--- src/rtl/seq_multiplier_pkg.sv ---
// Shared definitions for the sequential shift-add multiplier: controller state
// encoding and the iteration-counter width helper.
package seq_multiplier_pkg;

  typedef enum logic [1:0] {
    IDLE = 2'd0,
    RUN  = 2'd1,
    FIX  = 2'd2
  } state_t;

  // Counter must hold WIDTH itself, so it needs clog2(WIDTH+1) bits.
  function automatic int cnt_width(input int width);
    return $clog2(width + 1);
  endfunction

endpackage

--- src/rtl/seq_multiplier_ctrl.sv ---
// Controller FSM for seq_multiplier: sequences IDLE -> RUN -> FIX and issues
// the datapath strobes plus the busy/done handshake.
module seq_multiplier_ctrl
  import seq_multiplier_pkg::*;
#(
  parameter bit EARLY_EXIT = 1'b1
) (
  input  logic clk,
  input  logic rst_n,
  input  logic i_start,
  input  logic i_mplr_lsb,
  input  logic i_mplr_rest_zero,
  input  logic i_count_last,
  output logic o_load,
  output logic o_add,
  output logic o_shift,
  output logic o_fix,
  output logic o_busy,
  output logic o_done
);

  state_t r_state;
  logic   w_finish;

  // Leave RUN after this iteration if the counter expires or nothing is left to add.
  assign w_finish = i_count_last || (EARLY_EXIT && i_mplr_rest_zero);

  assign o_load  = (r_state == IDLE) && i_start;
  assign o_shift = (r_state == RUN);
  assign o_add   = o_shift && i_mplr_lsb;
  assign o_fix   = (r_state == FIX);

  // NOTE: state and registered outputs use <= so every flop samples pre-edge values.
  always_ff @(posedge clk or negedge rst_n) begin
    if (!rst_n) begin
      r_state <= IDLE;
      o_busy  <= 1'b0;
      o_done  <= 1'b0;
    end else begin
      o_done <= 1'b0;
      case (r_state)
        IDLE: begin
          if (i_start) begin
            r_state <= RUN;
            o_busy  <= 1'b1;
          end
        end
        RUN: begin
          if (w_finish) r_state <= FIX;
        end
        FIX: begin
          r_state <= IDLE;
          o_done  <= 1'b1;
          o_busy  <= 1'b0;
        end
        default: begin
          r_state <= IDLE;
          o_busy  <= 1'b0;
        end
      endcase
    end
  end

endmodule

--- src/rtl/seq_multiplier.sv ---
// Multi-cycle signed/unsigned shift-add multiplier behind a start/done handshake.
// Operates on magnitudes and applies the sign once in the FIX cycle.
module seq_multiplier
  import seq_multiplier_pkg::*;
#(
  parameter int WIDTH      = 8,
  parameter bit EARLY_EXIT = 1'b1
) (
  input  logic               clk,
  input  logic               reset,
  input  logic               start,
  input  logic               is_signed,
  input  logic [WIDTH-1:0]   inA,
  input  logic [WIDTH-1:0]   inB,
  output logic [2*WIDTH-1:0] product,
  output logic               busy,
  output logic               done
);

  localparam int             CW         = cnt_width(WIDTH);
  localparam logic [CW-1:0]  COUNT_INIT = CW'(WIDTH);

  logic [2*WIDTH-1:0] r_acc;
  logic [2*WIDTH-1:0] r_mcand;
  logic [WIDTH-1:0]   r_mplr;
  logic [CW-1:0]      r_count;
  logic               r_neg;

  logic [WIDTH-1:0] w_mag_a;
  logic [WIDTH-1:0] w_mag_b;
  logic             w_load;
  logic             w_add;
  logic             w_shift;
  logic             w_fix;
  logic             w_mplr_rest_zero;
  logic             w_count_last;

  // The most negative value negates to itself, which reads correctly as an unsigned magnitude.
  assign w_mag_a = (is_signed && inA[WIDTH-1]) ? -inA : inA;
  assign w_mag_b = (is_signed && inB[WIDTH-1]) ? -inB : inB;

  assign w_mplr_rest_zero = (r_mplr[WIDTH-1:1] == '0);
  assign w_count_last     = (r_count == CW'(1));

  seq_multiplier_ctrl #(
    .EARLY_EXIT(EARLY_EXIT)
  ) u_ctrl (
    .clk              (clk),
    .rst_n            (reset),
    .i_start          (start),
    .i_mplr_lsb       (r_mplr[0]),
    .i_mplr_rest_zero (w_mplr_rest_zero),
    .i_count_last     (w_count_last),
    .o_load           (w_load),
    .o_add            (w_add),
    .o_shift          (w_shift),
    .o_fix            (w_fix),
    .o_busy           (busy),
    .o_done           (done)
  );

  // NOTE: every datapath register is reset so an aborted operation leaves no residue.
  always_ff @(posedge clk or negedge reset) begin
    if (!reset) begin
      r_acc   <= '0;
      r_mcand <= '0;
      r_mplr  <= '0;
      r_count <= '0;
      r_neg   <= 1'b0;
      product <= '0;
    end else begin
      if (w_load) begin
        r_acc   <= '0;
        r_mcand <= {{WIDTH{1'b0}}, w_mag_a};
        r_mplr  <= w_mag_b;
        r_count <= COUNT_INIT;
        r_neg   <= is_signed && (inA[WIDTH-1] ^ inB[WIDTH-1]);
      end else if (w_shift) begin
        if (w_add) r_acc <= r_acc + r_mcand;
        r_mcand <= r_mcand << 1;
        r_mplr  <= r_mplr >> 1;
        r_count <= r_count - CW'(1);
      end
      // Negating a zero accumulator yields zero, so -x*0 never produces a stray sign.
      if (w_fix) product <= r_neg ? -r_acc : r_acc;
    end
  end

endmodule

--- config.mk ---
export PLATFORM = ihp-sg13g2
export DESIGN_NAME = seq_multiplier
export DESIGN_NICKNAME = d
export VERILOG_FILES = /design/src/rtl/seq_multiplier_pkg.sv /design/src/rtl/seq_multiplier_ctrl.sv /design/src/rtl/seq_multiplier.sv
export SDC_FILE = /design/constraint.sdc
export NUM_CORES = 1
export LEC_CHECK = 0
export ABC_AREA = 1
export BUFFER_PORTS_ARGS = -buffer_cell sg13g2_buf_4
export CAP_MARGIN = 20
export CORE_MARGIN = 24
export CORE_UTILIZATION = 54
export DETAILED_ROUTE_END_ITERATION = 10
export PLACE_DENSITY = 0.8
export SLEW_MARGIN = 20
export SYNTH_ARGS = -nofsm -noshare
export SYNTH_HDL_FRONTEND = slang
export SYNTH_SLANG_ARGS = --single-unit
--- constraint.sdc ---
create_clock -name clk -period 1.6 [get_ports clk]
set_input_delay 0.08 -clock clk [delete_from_list [all_inputs] [get_ports clk]]
set_output_delay 0.08 -clock clk [all_outputs]
set_load 0.01 [all_outputs]
# Word-level counts from Yosys, hierarchy flattened
# Cells that the tools add are included.
totals:
  ff_bits: 65
  out_inout_bits: 18
  word_cells: 52
classes:
  n_addsub: 5
  eq_ne: 5
  n_mux: 18
  n_bitwise: 2
  n_reduce_logical: 13
op_table:
  columns: ["operator", "count"]
  rows:
  - ["16-bit two-way mux", 6]
  - ["8-bit two-way mux", 4]
  - ["16-bit adder", 1]
  - ["16-bit negator", 1]
  - ["8-bit negator", 2]
  - ["4-bit two-way mux", 2]
  - ["7-bit zero test", 1]
  - ["2-bit AND reduction", 3]
  - ["1-bit logical AND", 5]
  - ["4-bit by 1-bit == test with 1-bit output, second input constant", 1]
  - ["2-bit two-way mux", 2]
  - ["2-bit != test, second input constant", 2]
  - ["2-bit case mux with 2 select lines", 1]
  - ["2-bit nonzero test", 2]
  - ["4-bit by 1-bit subtractor with 4-bit output, second input constant", 1]
  - ["2-bit by 1-bit == test with 1-bit output, second input constant", 1]
  - ["2-bit == test, second input constant", 1]
  - ["2-bit zero test", 1]
  - ["1-bit two-way mux", 2]
  - ["1-bit case mux with 2 select lines", 1]
  - ["1-bit logical OR", 1]
  - ["1-bit NOT", 1]
  - ["1-bit XOR", 1]

# Depth between registers and ports, before layout
# Gate-level depths: netlist of the first run.
logic_depth:
  depth_word: 5
  ltp_mapped: 20
  depth_no_buf: 20

# Hierarchy
# A second synthesis of the first run with hierarchy kept.
hier_totals:
  cells_unflattened: 490
  area_unflattened_um2: 6812.8
by_module_without_submodules:
  columns: ["mod", "instances", "cells_per_inst", "area_per_inst_um2", "seq_area_each_um2"]
  rows:
  - ["seq_multiplier", 1, 471, 6495.2, 2988.3]
  - ["seq_multiplier_ctrl", 1, 19, 317.5, 196.0]

# Worst setup path after synthesis of the first run
# No wires, ideal clock.
synth_timing:
  kind: "register -> register"
  startpoint: "register r_acc[1]"
  endpoint: "register r_acc[14]"
  setup_ns: 0.117
  arrival_time_ns: 1.411
  required_ns: 1.483
  setup_slack_ns: 0.072
  path_stages_with_launch: 21
  synth_period_minus_slack_ns: 1.528
  cell_sequence: "dfrbpq_1 -> nor2_2 -> o21ai_1 -> nand2_2 -> nand2_2 -> nand2_2 -> nand3_1 -> nand2_2 -> nand2_2 -> nand3_1 -> nand2_2 -> nand3_1 -> nand2_2 -> nand3_1 -> nand2_2 -> nand2_2 -> nand2_2 -> nand2_2 -> nand2_2 -> nand3_1 -> nand2_1"
synth_via:
  elab_chain_len: 4
synth_lines:
  columns: ["element", "line_no", "text"]
  rows:
  - ["from (decl)", "seq_multiplier.sv:23", "logic [2*WIDTH-1:0] r_acc;"]
  - ["from (signal assigned)", "seq_multiplier.sv:79", "if (w_add) r_acc <= r_acc + r_mcand;"]
  - ["16-bit adder", "seq_multiplier.sv:79", null]
  - ["16-bit two-way mux", "seq_multiplier.sv:79", null]
  - ["16-bit two-way mux", "seq_multiplier.sv:78", "end else if (w_shift) begin"]
  - ["16-bit two-way mux", "seq_multiplier.sv:72", "if (w_load) begin"]
# No other way between the ends. The select of a mux whose other input is x is not followed.
# A chain may end at the register's enable or synchronous reset.

# Worst setup path in the final report of the first run
layout_timing:
  startpoint: "register r_acc[0]"
  endpoint: "register r_acc[15]"
# The elaborated chain is that of the path after synthesis.

==> impl_summary.md, run 1 <==
Run status
The flow ran to the end, but the final reports show violations. The checks that failed: fanout limit, setup timing.

Cells and area
The relative area change from synthesis to final layout is 24.4%. In the final layout, flip-flops and latches occupy 3190 µm². The total non-filler cell area in the finished layout is 8420 µm². Summing all multi-input logic gate instances after layout gives 3110 µm². The net count reported at finish is 622.

The share of final-layout standard cells stronger than drive strength 1 is 17.1%. The antenna diode count is 0. The count of fill cells added during filler insertion is 543.

Pwr
The share of total power dissipated in the clock network is 16.5%. The part of the total power dissipated in sequential elements is 46.7%. For this design the ratio of total power to cell area is 901 nW/µm². The proportion of total power due to net switching is 31.1%.

In this run the power spent charging and discharging nets is 2.36 mW. The leakage power total is 278 nW. The combinational fraction of design power is 36.8%. IR analysis of the VDD net gives a maximum drop of 11200 µV. The internal cell power is 5.22 mW.

Floorplanning
The initial utilization of the core area, before any placement, comes to 57.2%. The width of the chip is 160 µm. The full die area is 25600 µm². In this run the vertical extent of the chip is 160 µm. For this floorplan the total number of well-tap instances is 0.

The count of boundary I/O pins is 38. The floorplan step defined a core boundary enclosing 11800 µm². Row generation in the floorplan step produced 28 rows.

GRT
Metal2 is the most crowded layer. The number of antenna violations at the first check in global routing is 0. The Metal2 usage is 17.1%. The Metal3 demand-to-capacity share in global routing is 10.2%. Entering global routing, the biggest net connects 17 pins. The first global-routing pass estimated 20.1 mm of wire. Across every metal layer, demand over resource in global routing totals 6.67%. For this run the aggregate overflow at the end of global routing stands at 0. The number of global-route vias before repair is 3419. For this run, global-route usage on Metal4 was measured as 0.192%.

Timing
The tightest slew margin relative to the limit is 86.8%. Setup violations remaining at the end of the flow were counted as 6. The final worst setup slack is -104 ps. The final-report hold violation count is 0. The transition time of the tightest slew-check pin is 331 ps.

Across all hold checks on the routed design, the worst slack comes to 15.6 ps. The worst path uses 107% of the clock period. The final setup skew is 4.61 ps.

The max-slew violation count was 0. Setup repair after global routing could not meet its margin everywhere. The max-fanout violation count is 1.

For the finished layout, the period the worst path requires is 1700 ps. Derived from the worst setup path, the maximum achievable clock frequency is 587 MHz.

CTS
The buffer type at the clock tree root is sg13g2_buf_4. Counting every sink on the clock net gives 65. Buffers inserted during clock tree synthesis total 17.

The post-CTS clock slew at the launch and capture registers of the worst setup and hold paths is 30 ps. The H-tree was split into 4 levels. In this run the deepest clock path goes through 2 buffers.

The CTS tree is built. The insertion delay of the later-clocked pin in the worst-skew pair is 340 ps.

Critical path
The critical path start-end classification is reg2reg. STA classifies the critical path startpoint as a flip-flop. In this design, the stage delay of the slowest critical-path cell is 200 ps. The cell that appears most often on the critical path is sg13g2_nand2_2. For the worst flop-to-flop path, the logic depth is 21. The count of cell instances traversed by the critical path is 21. The critical register-to-register path startpoint is r_acc[0]. In this run the worst path has a maximum fanout of 3. STA puts the critical path data required time at 1820 ps.

STA classifies the critical path endpoint as a flip-flop. In this run the worst setup path begins at r_acc[0]. The total buffers and inverters traversed by the critical path is 1.

At the worst endpoint, the arrival time is 1920 ps. The slack of the worst reg-to-reg path is -100 ps. The cell class contributing the biggest share of worst-path delay is simple AND/OR/NAND/NOR gates. Walking the worst path, the cells encountered are nand2_2 > o21ai_1 > nand2_2 > nand2_2 > nand2_2 > nand3_1 > buf_1 > nand3_1 > nand2_2 > nand3_1 > nand2_2 > nand3_1 > nand2_2 > nand2_2 > nand2_2 > nand2_2 > nand2_2 > nand2_2 > nand2_2 > nand3_1 > nand2_1. For this design, the slowest cell found on the critical path is sg13g2_dfrbpq_2. The worst reg2reg path endpoint is r_acc[15].

Synth
By instance count, the leading cell after synthesis is sg13g2_nand2_1. By area the synthesized netlist is led by sg13g2_dfrbpq_1 (47%), sg13g2_o21ai_1 (8.4%), sg13g2_nand2_1 (7.8%). Sorting the synthesized cells by how often they occur yields sg13g2_nand2_1 (73), sg13g2_inv_1 (66), sg13g2_dfrbpq_1 (65). For this run, the register share of the synthesized area comes to 47.1%. The net count of the mapped netlist is 503. The average size of a mapped cell is 14.0 µm².

sg13g2_dfrbpq_1 takes more of the synthesized area than any other cell. The number of flip-flops and latches in the synthesized netlist is 65. The share of synthesized area in the top cell type comes to 47.1%. After synthesis, the netlist uses 27 different library cells. The gate count of the mapped netlist is 483.

The top flip-flop cell by instance count after synthesis is sg13g2_dfrbpq_1. The total standard cell area after synthesis is 6770 µm². The count of yosys warnings during synthesis is 1.

Routing
Wire segments on Metal3 add up to 5.46 mm in the final route. The routed via count is 3517. After detailed routing, the number of remaining DRC violations is 0. The number of design-rule violations left by the first detailed-router iteration is 294. For this block, wires on Metal2 add up to 6.70 mm. The number of nets with antenna violations after detailed routing is 0. The total wire length after detailed routing is 12.6 mm. The first-pass detailed-route iteration total is 4. The average wire per standard cell is 20.6 µm. The per-cell via count in the routed design is 5.72. The routed design uses 487 µm of Metal4 wire.

Place
In this run the tool buffered the top-level ports with 37 buffer cells. Summed over all nets, the half-perimeter wirelength after detailed placement is 9.30 mm. The congestion estimate from routability-driven global placement came to 0.496. After detailed placement, the total cell area comes to 7500 µm².

Job
Across the run, the number of max-cap violations was 0.

Worst hold path
Along the worst hold path, the cell count comes to 4. The path type of the worst min-delay path is in2reg. The endpoint of the worst hold-timing path is r_mplr[6].

The source of the worst hold timing path is inB[6].
logic make-up after synthesis:
logic type	after synthesis	share of synthesized area [%]
flops	65	47.1
xor+xnor	24	5.15
buf+inv	83	7.24
simple gates	199	24.8
compound gates	112	15.7
power groups by stage:
stage / clock, mW / sequential [mW] / combinational (mW)
2_1_floorplan: 0 / 3.52 / 1.66
3_3_place_gp: 0 / 3.53 / 2.43
3_5_place_dp: 0 / 3.55 / 2.52
4_1_cts: 1.27 / 3.54 / 2.62
5_1_grt: 1.35 / 3.60 / 3.13
6_report: 1.25 / 3.54 / 2.79
worst min-delay path, cell delays in order:
cell             delay (ps)
sg13g2_buf_4             60
sg13g2_a21oi_1           50
sg13g2_nand2b_1          70
sg13g2_o21ai_1           50
cell usage in the layout (no fill, tap or decap), types with 4 or more instances in the layout:
cell and count:
sg13g2_nand2b_1 8, sg13g2_nand2_1 71, sg13g2_nand3b_1 7, sg13g2_xnor2_1 19
sg13g2_nor2_2 4, sg13g2_buf_8 20, sg13g2_a22oi_1 6, sg13g2_a21oi_1 33
sg13g2_buf_1 57, sg13g2_nand3_1 34, sg13g2_dlygate4sd3_1 9, sg13g2_nand2_2 23
sg13g2_xor2_1 5, sg13g2_dfrbpq_2 5, sg13g2_inv_1 81, sg13g2_dfrbpq_1 60
sg13g2_buf_4 38, sg13g2_a21oi_2 4, sg13g2_buf_2 7, sg13g2_o21ai_1 63
sg13g2_nor2_1 40
state kept, by name (all words and copies together) (netlist names):
name and cells:
r_acc 16, u_ctrl.r_state 2, r_mplr 8, r_count 4, product 16, u_ctrl.o_done 1
r_mcand 16, u_ctrl.o_busy 1, r_neg 1
worst max-delay path by stage:
stage                             end  slack, ps
final                       r_acc[15]       -100
after global routing        r_acc[15]       -220
after CTS                 product[15]        0.7
after detailed placement    r_acc[14]        -80
after global placement      r_acc[15]         30
after floorplan             r_acc[14]         70
layer usage:
layer	vias up	part of all wire (%)
Metal1	1867	-
Metal2	1558	53
Metal3	92	43
Metal4	0	3.9
Metal5	-	0
cell type report:
| cell class | instances | area share [%] |
|---|---|---|
| inverter | 69 | 4.53 |
| timing repair buffer | 114 | 14.9 |
| sequential | 65 | 37.9 |
| multi-input combinational | 335 | 37.0 |
| clock buffer | 17 | 4.66 |
| clock inverter | 15 | 0.970 |
repair_timing:
action	CTS	global route
hold buffers	9	0
endpoints found under the setup margin	3	7
setup buffers	16	14
hold endpoints to repair	9	0
pin swaps	3	10
gates resized for setup	3	18
through the flow:
stage | power (mW) | cells | utilization [%] | setup WS [ps] | TNS [ps]
6_report | 7.58 | 615 | 71.1 | -104 | -325
5_1_grt | 8.07 | 615 | 71.1 | -218 | -1030
4_1_cts | 7.43 | 603 | 69.7 | 0.653 | 0
3_5_place_dp | 6.08 | 546 | 63.4 | -82.0 | -161
3_3_place_gp | 5.97 | 546 | 63.4 | 25.6 | 0
2_1_floorplan | 5.18 | 483 | - | 71.5 | 0
Note: power is estimated with default switching activity, not from simulation.
==> inputs of run 2 (changes only) <==
--- a/config.mk
+++ b/config.mk
@@ -11,7 +11,9 @@
 export CORE_MARGIN = 24
 export CORE_UTILIZATION = 54
 export DETAILED_ROUTE_END_ITERATION = 10
+export MAX_ROUTING_LAYER = Metal4
 export PLACE_DENSITY = 0.8
+export SETUP_SLACK_MARGIN = 0.5
 export SLEW_MARGIN = 20
 export SYNTH_ARGS = -nofsm -noshare
 export SYNTH_HDL_FRONTEND = slang
==> run 2 against run 1 <==
The run still ends with fanout limit, setup timing unresolved. Fmax up 0.41%. Final cell count up 4.2%. Global-route usage up 3.2 points. Non-clock buffer count up 26. Sequential power about the same. Critical path depth down 1. First-iteration DRC count down 17%. Core utilization up 1.5 points. Via count up 4.3%. Critical path type unchanged.
==> impl_summary.md, run 2 (synthesized netlist as in run 1, its figures left out) <==
CTS
The longest clock path from root to sink contains 2 buffers. The CTS tree is built. The tree built by TritonCTS fans out to 65 sinks.

The H-tree was split into 4 levels. The post-CTS clock slew at the launch and capture registers of the worst setup and hold paths is 30 ps. For the worst-skew pair, the clock arrives at the later sink with an insertion delay of 330 ps. The clock buffer count from CTS is 17. Clock tree synthesis selected as its root buffer the cell sg13g2_buf_4.

Pwr
The peak supply drop is 16900 µV. Summing internal, switching and leakage power gives 7.74 mW. The power per cell area is 901 nW/µm². The leakage power total is 262 nW.

Routing
The per-cell via count in the routed design is 5.72. The detailed router put a total of 7.16 mm of wire on Metal2. The average wire per standard cell is 20.7 µm. The number of design-rule violations left by the first detailed-router iteration is 245.

The first-pass detailed-route iteration total is 4. The count of nets left with antenna violations once routing finished came out at 0. The post-route DRC violation count is 0. The Metal3 wirelength from detailed routing is 5.52 mm. The routed via count is 3669.

The Metal4 wire length is 605 µm. The total wire length after detailed routing is 13.3 mm. The highest metal layer used by the detailed router is Metal4.

Run status
The run finished, with violations left. The final reports fail on fanout limit, setup timing.

Cells and area
The commonest non-fill, non-tap cell in the layout is sg13g2_buf_1. The core occupancy in the finished layout is 72.6%. In the final layout, the registers with the most flip-flops are product (16), r_acc (16), r_mcand (16).

Cells with a size suffix above 1 make up 17.9% of the layout. After routing the design area is 8590 µm². The net count reported at finish is 648. The final non-filler cell total is 641. From synthesis to final layout, the design area changed by 27.0%. Counting the fill cells in the layout gives 559. The library cells used most frequently in the layout, excluding fill and tap cells, are sg13g2_buf_1 (78), sg13g2_inv_1 (77), sg13g2_nand2_1 (71).

The antenna diode count is 0.

Critical path
Measured in cells, the most critical reg-to-reg path has a length of 20. For flop-to-flop paths, the worst setup slack is -100 ps. STA classifies the critical path startpoint as a flip-flop. The worst-path maximum fanout is 3. The worst reg2reg path endpoint is r_acc[15].

The critical path in this run is classified as reg2reg. The data required time of the critical path is 1810 ps. Data on the critical path arrives at its endpoint at 1910 ps. The critical register-to-register path startpoint is r_acc[0]. STA classifies the critical path endpoint as a flip-flop.

Floorplanning
The count of boundary I/O pins is 38. Across the placement rows, the number of tap cells is 0. The total core area is 11800 µm². The width of the chip is 160 µm. The full die area is 25600 µm².

The floorplan step set the die height to 160 µm. The row count is 28. For this configuration, the core starts out at a cell density of 57.2%.

GRT
Summed over all layers, the global routing overflow is 0. Entering global routing, the biggest net connects 17 pins. The wire length of the first global-routing pass is 21.3 mm.

The number of global-route vias before repair is 3559. The number of antenna violations at the first check in global routing came to 0. The global routing usage summed across all routing layers is 9.82%.

Place
Summing all placed instances gives a cell area of 7520 µm². The global placer's final weighted congestion is 0.610. Prior to clock tree synthesis, the placed netlist has a worst setup slack of -109 ps. In this run the tool buffered the top-level ports with 37 buffer cells.

Once placement completed, the tool counted placed cells totaling 548. The HPWL after detailed placement is 9.71 mm.

Timing
The final critical path takes up 106% of the cycle. Setup repair after global routing could not meet its margin everywhere. The transition time of the tightest slew-check pin is 328 ps. The max-slew violation count came to 0. The max-fanout violation count is 1. Across all hold checks on the routed design, the worst slack comes to 15.6 ps.

The top achievable clock speed is 589 MHz. The final setup skew is 2.43 ps. The worst pin sits at a relative slew slack of 86.9%.

The final-report hold violation count was 0. The final setup violation count is 9. The final worst setup slack is -97.4 ps. Setup total negative slack on the finished layout was measured at -474 ps. The time the final worst path needs with I/O delays and setup is 1700 ps.

Worst hold path
The endpoint of the worst hold-timing path is r_mplr[1]. The source of the worst hold timing path is inB[1]. The worst hold path passes through 4 cells. The path type of the worst min-delay path is in2reg.

Job
Across the run, the number of max-cap violations was 0.
## run 2: layout make-up
| cell class | count | area (µm²) | share of cell area, % |
|---|---|---|---|
| clock inverter | 15 | 81.6 | 0.950 |
| clock buffer | 17 | 392 | 4.56 |
| inverter | 69 | 388 | 4.52 |
| multi-input combinational | 335 | 3120 | 36.3 |
| timing repair buffer | 140 | 1420 | 16.5 |
| sequential | 65 | 3190 | 37.1 |
## run 2: what timing repair did
action                                  4_1_cts  5_1_grt
pin swaps                                     7       14
endpoints found under the hold margin        10        0
setup buffers                                33       19
endpoints found under the setup margin       37       47
resized for setup                             5       23
hold buffers                                  9        0
## run 2: metal layers
metal	up-vias	global-route usage (%)
Metal5	-	-
Metal4	0	0.262
Metal3	115	10.4
Metal2	1623	18.6
Metal1	1931	-
## run 2: power breakdown
group,switching (mW),internal [mW]
Clock,0.461,0.780
Combinational,1.67,1.29
Sequential,0.312,3.23
## run 2: critical path: stages (launching register included)
cell and delay [ps]:
sg13g2_dfrbpq_2 210, sg13g2_nand2_2 50, sg13g2_o21ai_1 140, sg13g2_nand2_2 80
sg13g2_nand2_2 50, sg13g2_nand2_2 50, sg13g2_nand3_1 70, sg13g2_nand3_1 140
sg13g2_nand2_2 70, sg13g2_nand3_1 120, sg13g2_nand2_2 70, sg13g2_nand3_1 80
sg13g2_nand2_2 50, sg13g2_nand2_2 50, sg13g2_nand2_2 40, sg13g2_nand2_2 70
sg13g2_nand2_2 50, sg13g2_nand2_2 50, sg13g2_nand2_2 30, sg13g2_nand3_1 60
sg13g2_nand2_1 50
## run 2: worst max-delay path by stage
stage,slack (ps),startpoint,to,cells after the start
after floorplan,100,r_acc[1],r_acc[14],20
after global routing,-250,r_acc[1],r_acc[15],20
after CTS,-10,r_acc[0],r_acc[14],20
after global placement,10,r_acc[0],product[15],14
after detailed placement,-110,r_acc[1],r_acc[14],20
final,-100,r_acc[0],r_acc[15],20
==> inputs of run 3 (changes only) <==
--- a/config.mk
+++ b/config.mk
@@ -8,11 +8,13 @@
 export ABC_AREA = 1
 export BUFFER_PORTS_ARGS = -buffer_cell sg13g2_buf_4
 export CAP_MARGIN = 20
+export CELL_PAD_IN_SITES_DETAIL_PLACEMENT = 1
+export CELL_PAD_IN_SITES_GLOBAL_PLACEMENT = 1
 export CORE_MARGIN = 24
-export CORE_UTILIZATION = 54
+export CORE_UTILIZATION = 46
 export DETAILED_ROUTE_END_ITERATION = 10
 export MAX_ROUTING_LAYER = Metal4
-export PLACE_DENSITY = 0.8
+export PLACE_DENSITY = 0.83
 export SETUP_SLACK_MARGIN = 0.5
 export SLEW_MARGIN = 20
 export SYNTH_ARGS = -nofsm -noshare
==> constraint.sdc (replaced) <==
create_clock -name clk -period 1.7 [get_ports clk]
set_input_delay 0.085 -clock clk [delete_from_list [all_inputs] [get_ports clk]]
set_output_delay 0.085 -clock clk [all_outputs]
set_load 0.01 [all_outputs]
==> run 3 against run 2 <==
Via count increased by 7.7%. The run still ends with fanout limit, setup timing unresolved. Final cell count grew 1.2%. Highest routed layer unchanged. Largest cell class unchanged. Sequential power is 5% lower. Critical path type unchanged. Die area rose by 12%. Worst setup slack lost 10 ps. Non-clock buffer count grew 8. Clock skew is 4.4 ps higher. Sequential share of layout area fell by 0.43 points. Total power shrank 1.7%. Clock-buffer cell count did not move. Critical path depth down 3. Clock power hardly changed.
==> impl_summary.md, run 3 (synthesized netlist as in run 1, its figures left out) <==
Worst hold path
The path type of the worst min-delay path is in2reg.

Routing
The post-route DRC violation count is 0. The number of nets with antenna violations after detailed routing is 0. The average wire per standard cell is 26.4 µm. The detailed router finished its first iteration with 215 violations. Summed over all layers, the routed wires come to 17.2 mm. The first detailed-routing pass ran for 4 iterations. The per-cell via count in the routed design is 6.09. The routed via count is 3953.

Critical path
In this run the critical register-to-register path is captured at product[9]. The cell that appears most often on the critical path is sg13g2_buf_1. The critical path's largest stage delay is 210 ps. The critical path start-end classification is reg2reg. The endpoint of the worst setup timing path is product[9].

The data required time of the critical path is 1910 ps. Data on the critical path arrives at its endpoint at 2020 ps. The setup check on the worst reg-to-reg path leaves a slack of -110 ps.

The kind of end point of the critical path is a flip-flop. The logic depth of the worst register-to-register path is 17. The worst-path maximum fanout is 4.

The worst setup path is launched from a flip-flop. Tracing the worst setup path back leads to its startpoint at r_acc[0]. The signal on the critical path passes through inv_4 > nand3_1 > nand3b_1 > nor3_2 > nand3_1 > buf_1 > buf_1 > buf_1 > buf_1 > buf_1 > buf_1 > buf_1 > buf_2 > buf_8 > nand2_2 > xnor2_1 > a21oi_1. The master of the slowest instance on the critical path is sg13g2_dfrbpq_2. In this run the critical register-to-register path is launched from r_acc[0].

Place
The wire-length estimate of the detail-placed layout is 10.4 mm. The global placer's final weighted congestion is 0.607. The placed cell count is 539. The worst slack at placement is -42.7 ps.

Port buffering added 37 buffers. The post-place instance area is 7460 µm².

Floorplanning
38 I/O pins were placed. In this run the horizontal extent of the chip is 169 µm. The effective utilization at floorplan is 47.7%.

During tapcell insertion the tool placed 0 well taps. The height of the die is 169 µm. The floorplan step defined a die boundary enclosing 28700 µm². The initialized floorplan defines 31 standard-cell rows. The total core area is 14200 µm².

Timing
Headroom to the max-slew limit came out at 89.5%. The final setup skew is 6.83 ps. Setup repair after global routing could not meet its margin everywhere.

The max-fanout violation count is 1. The worst path in the final design needs a cycle of 1810 ps, including I/O delays and setup. The worst path uses 106% of the clock period. Derived from the worst setup path, the maximum achievable clock frequency is 553 MHz. The transition time of the tightest slew-check pin is 263 ps. The final worst setup slack is -108 ps. The max-slew violation count is 0. The sum of negative setup slack is -410 ps. The final-report hold violation count came to 0.

Setup violations remaining at the end of the flow were counted as 7.

Cells and area
The final non-filler cell total is 649. The antenna diode count is 0. The relative area change from synthesis to final layout is 28.5%.

The final layout contains 656 nets. After routing the design area is 8690 µm². The library cell used most frequently in the layout, excluding fill and tap cells, is sg13g2_buf_1. The share of final-layout standard cells stronger than drive strength 1 is 18.2%. The largest registers in the layout are product (16), r_acc (16), r_mcand (16).

In the layout the commonest cells are sg13g2_buf_1 (87), sg13g2_inv_1 (79), sg13g2_nand2_1 (70).

CTS
The tree built by TritonCTS fans out to 65 sinks. The insertion delay of the later-clocked pin in the worst-skew pair is 330 ps. TritonCTS created 17 clock buffers. Clock-pin slew was measured on the worst setup and hold paths at 30 ps. In this run the number of H-tree levels came out at 4. The deepest clock path buffer count is 2. The buffer type at the clock tree root is sg13g2_buf_4. The CTS tree is built.

GRT
The wire length of the first global-routing pass is 25.8 mm. For this run the aggregate overflow at the end of global routing stands at 0. In the global route stage, overall resource usage came out at 10.8%. The number of global-route vias before repair is 3941. The pin count of the biggest net entering global routing is 17. The number of antenna violations at the first check in global routing was 0.

Pwr
The sum of internal, switching and leakage power is 7.60 mW. Dividing total power by cell area gives a power density of 875 nW/µm². The peak supply drop is 16200 µV. The leakage power total is 324 nW.

Run status
The run finished, with violations left. The checks that failed: fanout limit, setup timing.

Job
Max-cap violations in this run came to 0.
[run 3: stage by stage]
| stage | util [%] | hold slack [ps] |
|---|---|---|
| final | 61.3 | 36.1 |
| after global routing | 61.3 | 45.6 |
| after CTS | 59.9 | 24.7 |
| after detailed placement | 52.6 | 275 |
| after global placement | 52.6 | 273 |
| after floorplan | - | 182 |
[run 3: how the worst min path moves through the flow]
stage                      start         end  slack, ps  cells past startpoint
final                     inB[5]   r_mplr[5]         40                      5
after CTS                 inB[5]   r_mplr[5]         20                      5
after detailed placement  inB[7]   r_mplr[7]        270                      3
after global routing      inB[5]   r_mplr[5]         50                      5
after global placement    inB[7]   r_mplr[7]        270                      3
after floorplan            reset  product[0]        180                      0
[run 3: per-layer routing]
layer   track usage, %  part of all wire, %  routed length [µm]  vias up
Metal1               -                    -                   -     1950
Metal2            21.3                   54                9290     1846
Metal3            10.9                   39                6690      157
Metal4               0                  6.8                1160        0
Metal5               -                    0                   0        -
[run 3: final cells by class]
| class | instances | area [µm²] |
|---|---|---|
| clock buffers | 17 | 392 |
| clock inverters | 15 | 81.6 |
| fillers | 988 | 5480 |
| inverters | 69 | 392 |
| multi-input cells | 335 | 3150 |
| flip-flops and latches | 65 | 3190 |
| repair buffers | 148 | 1490 |
[run 3: worst max-delay path, delay by kind of cell (launching register included)]
kind	cells	cell delay, ps
AO/OA/AOI/OAI	1	80
XOR/XNOR	1	110
buffers and inverters	10	730
flip-flops	1	210
AND/OR/NAND/NOR	5	570
[run 3: timing repair]
item	CTS	global route
pin swaps	7	11
endpoints found under the setup margin	15	43
setup buffers	53	15
hold buffers	10	0
gates resized for setup	5	27
hold endpoints to repair	11	0
[run 3: where the power goes]
| part | internal (mW) | total, mW | switching, mW |
|---|---|---|---|
| registers | 3.04 | 3.36 | 0.322 |
| clock network | 0.735 | 1.21 | 0.474 |
| logic | 1.27 | 3.04 | 1.76 |
| total | 5.04 | 7.60 | 2.56 |
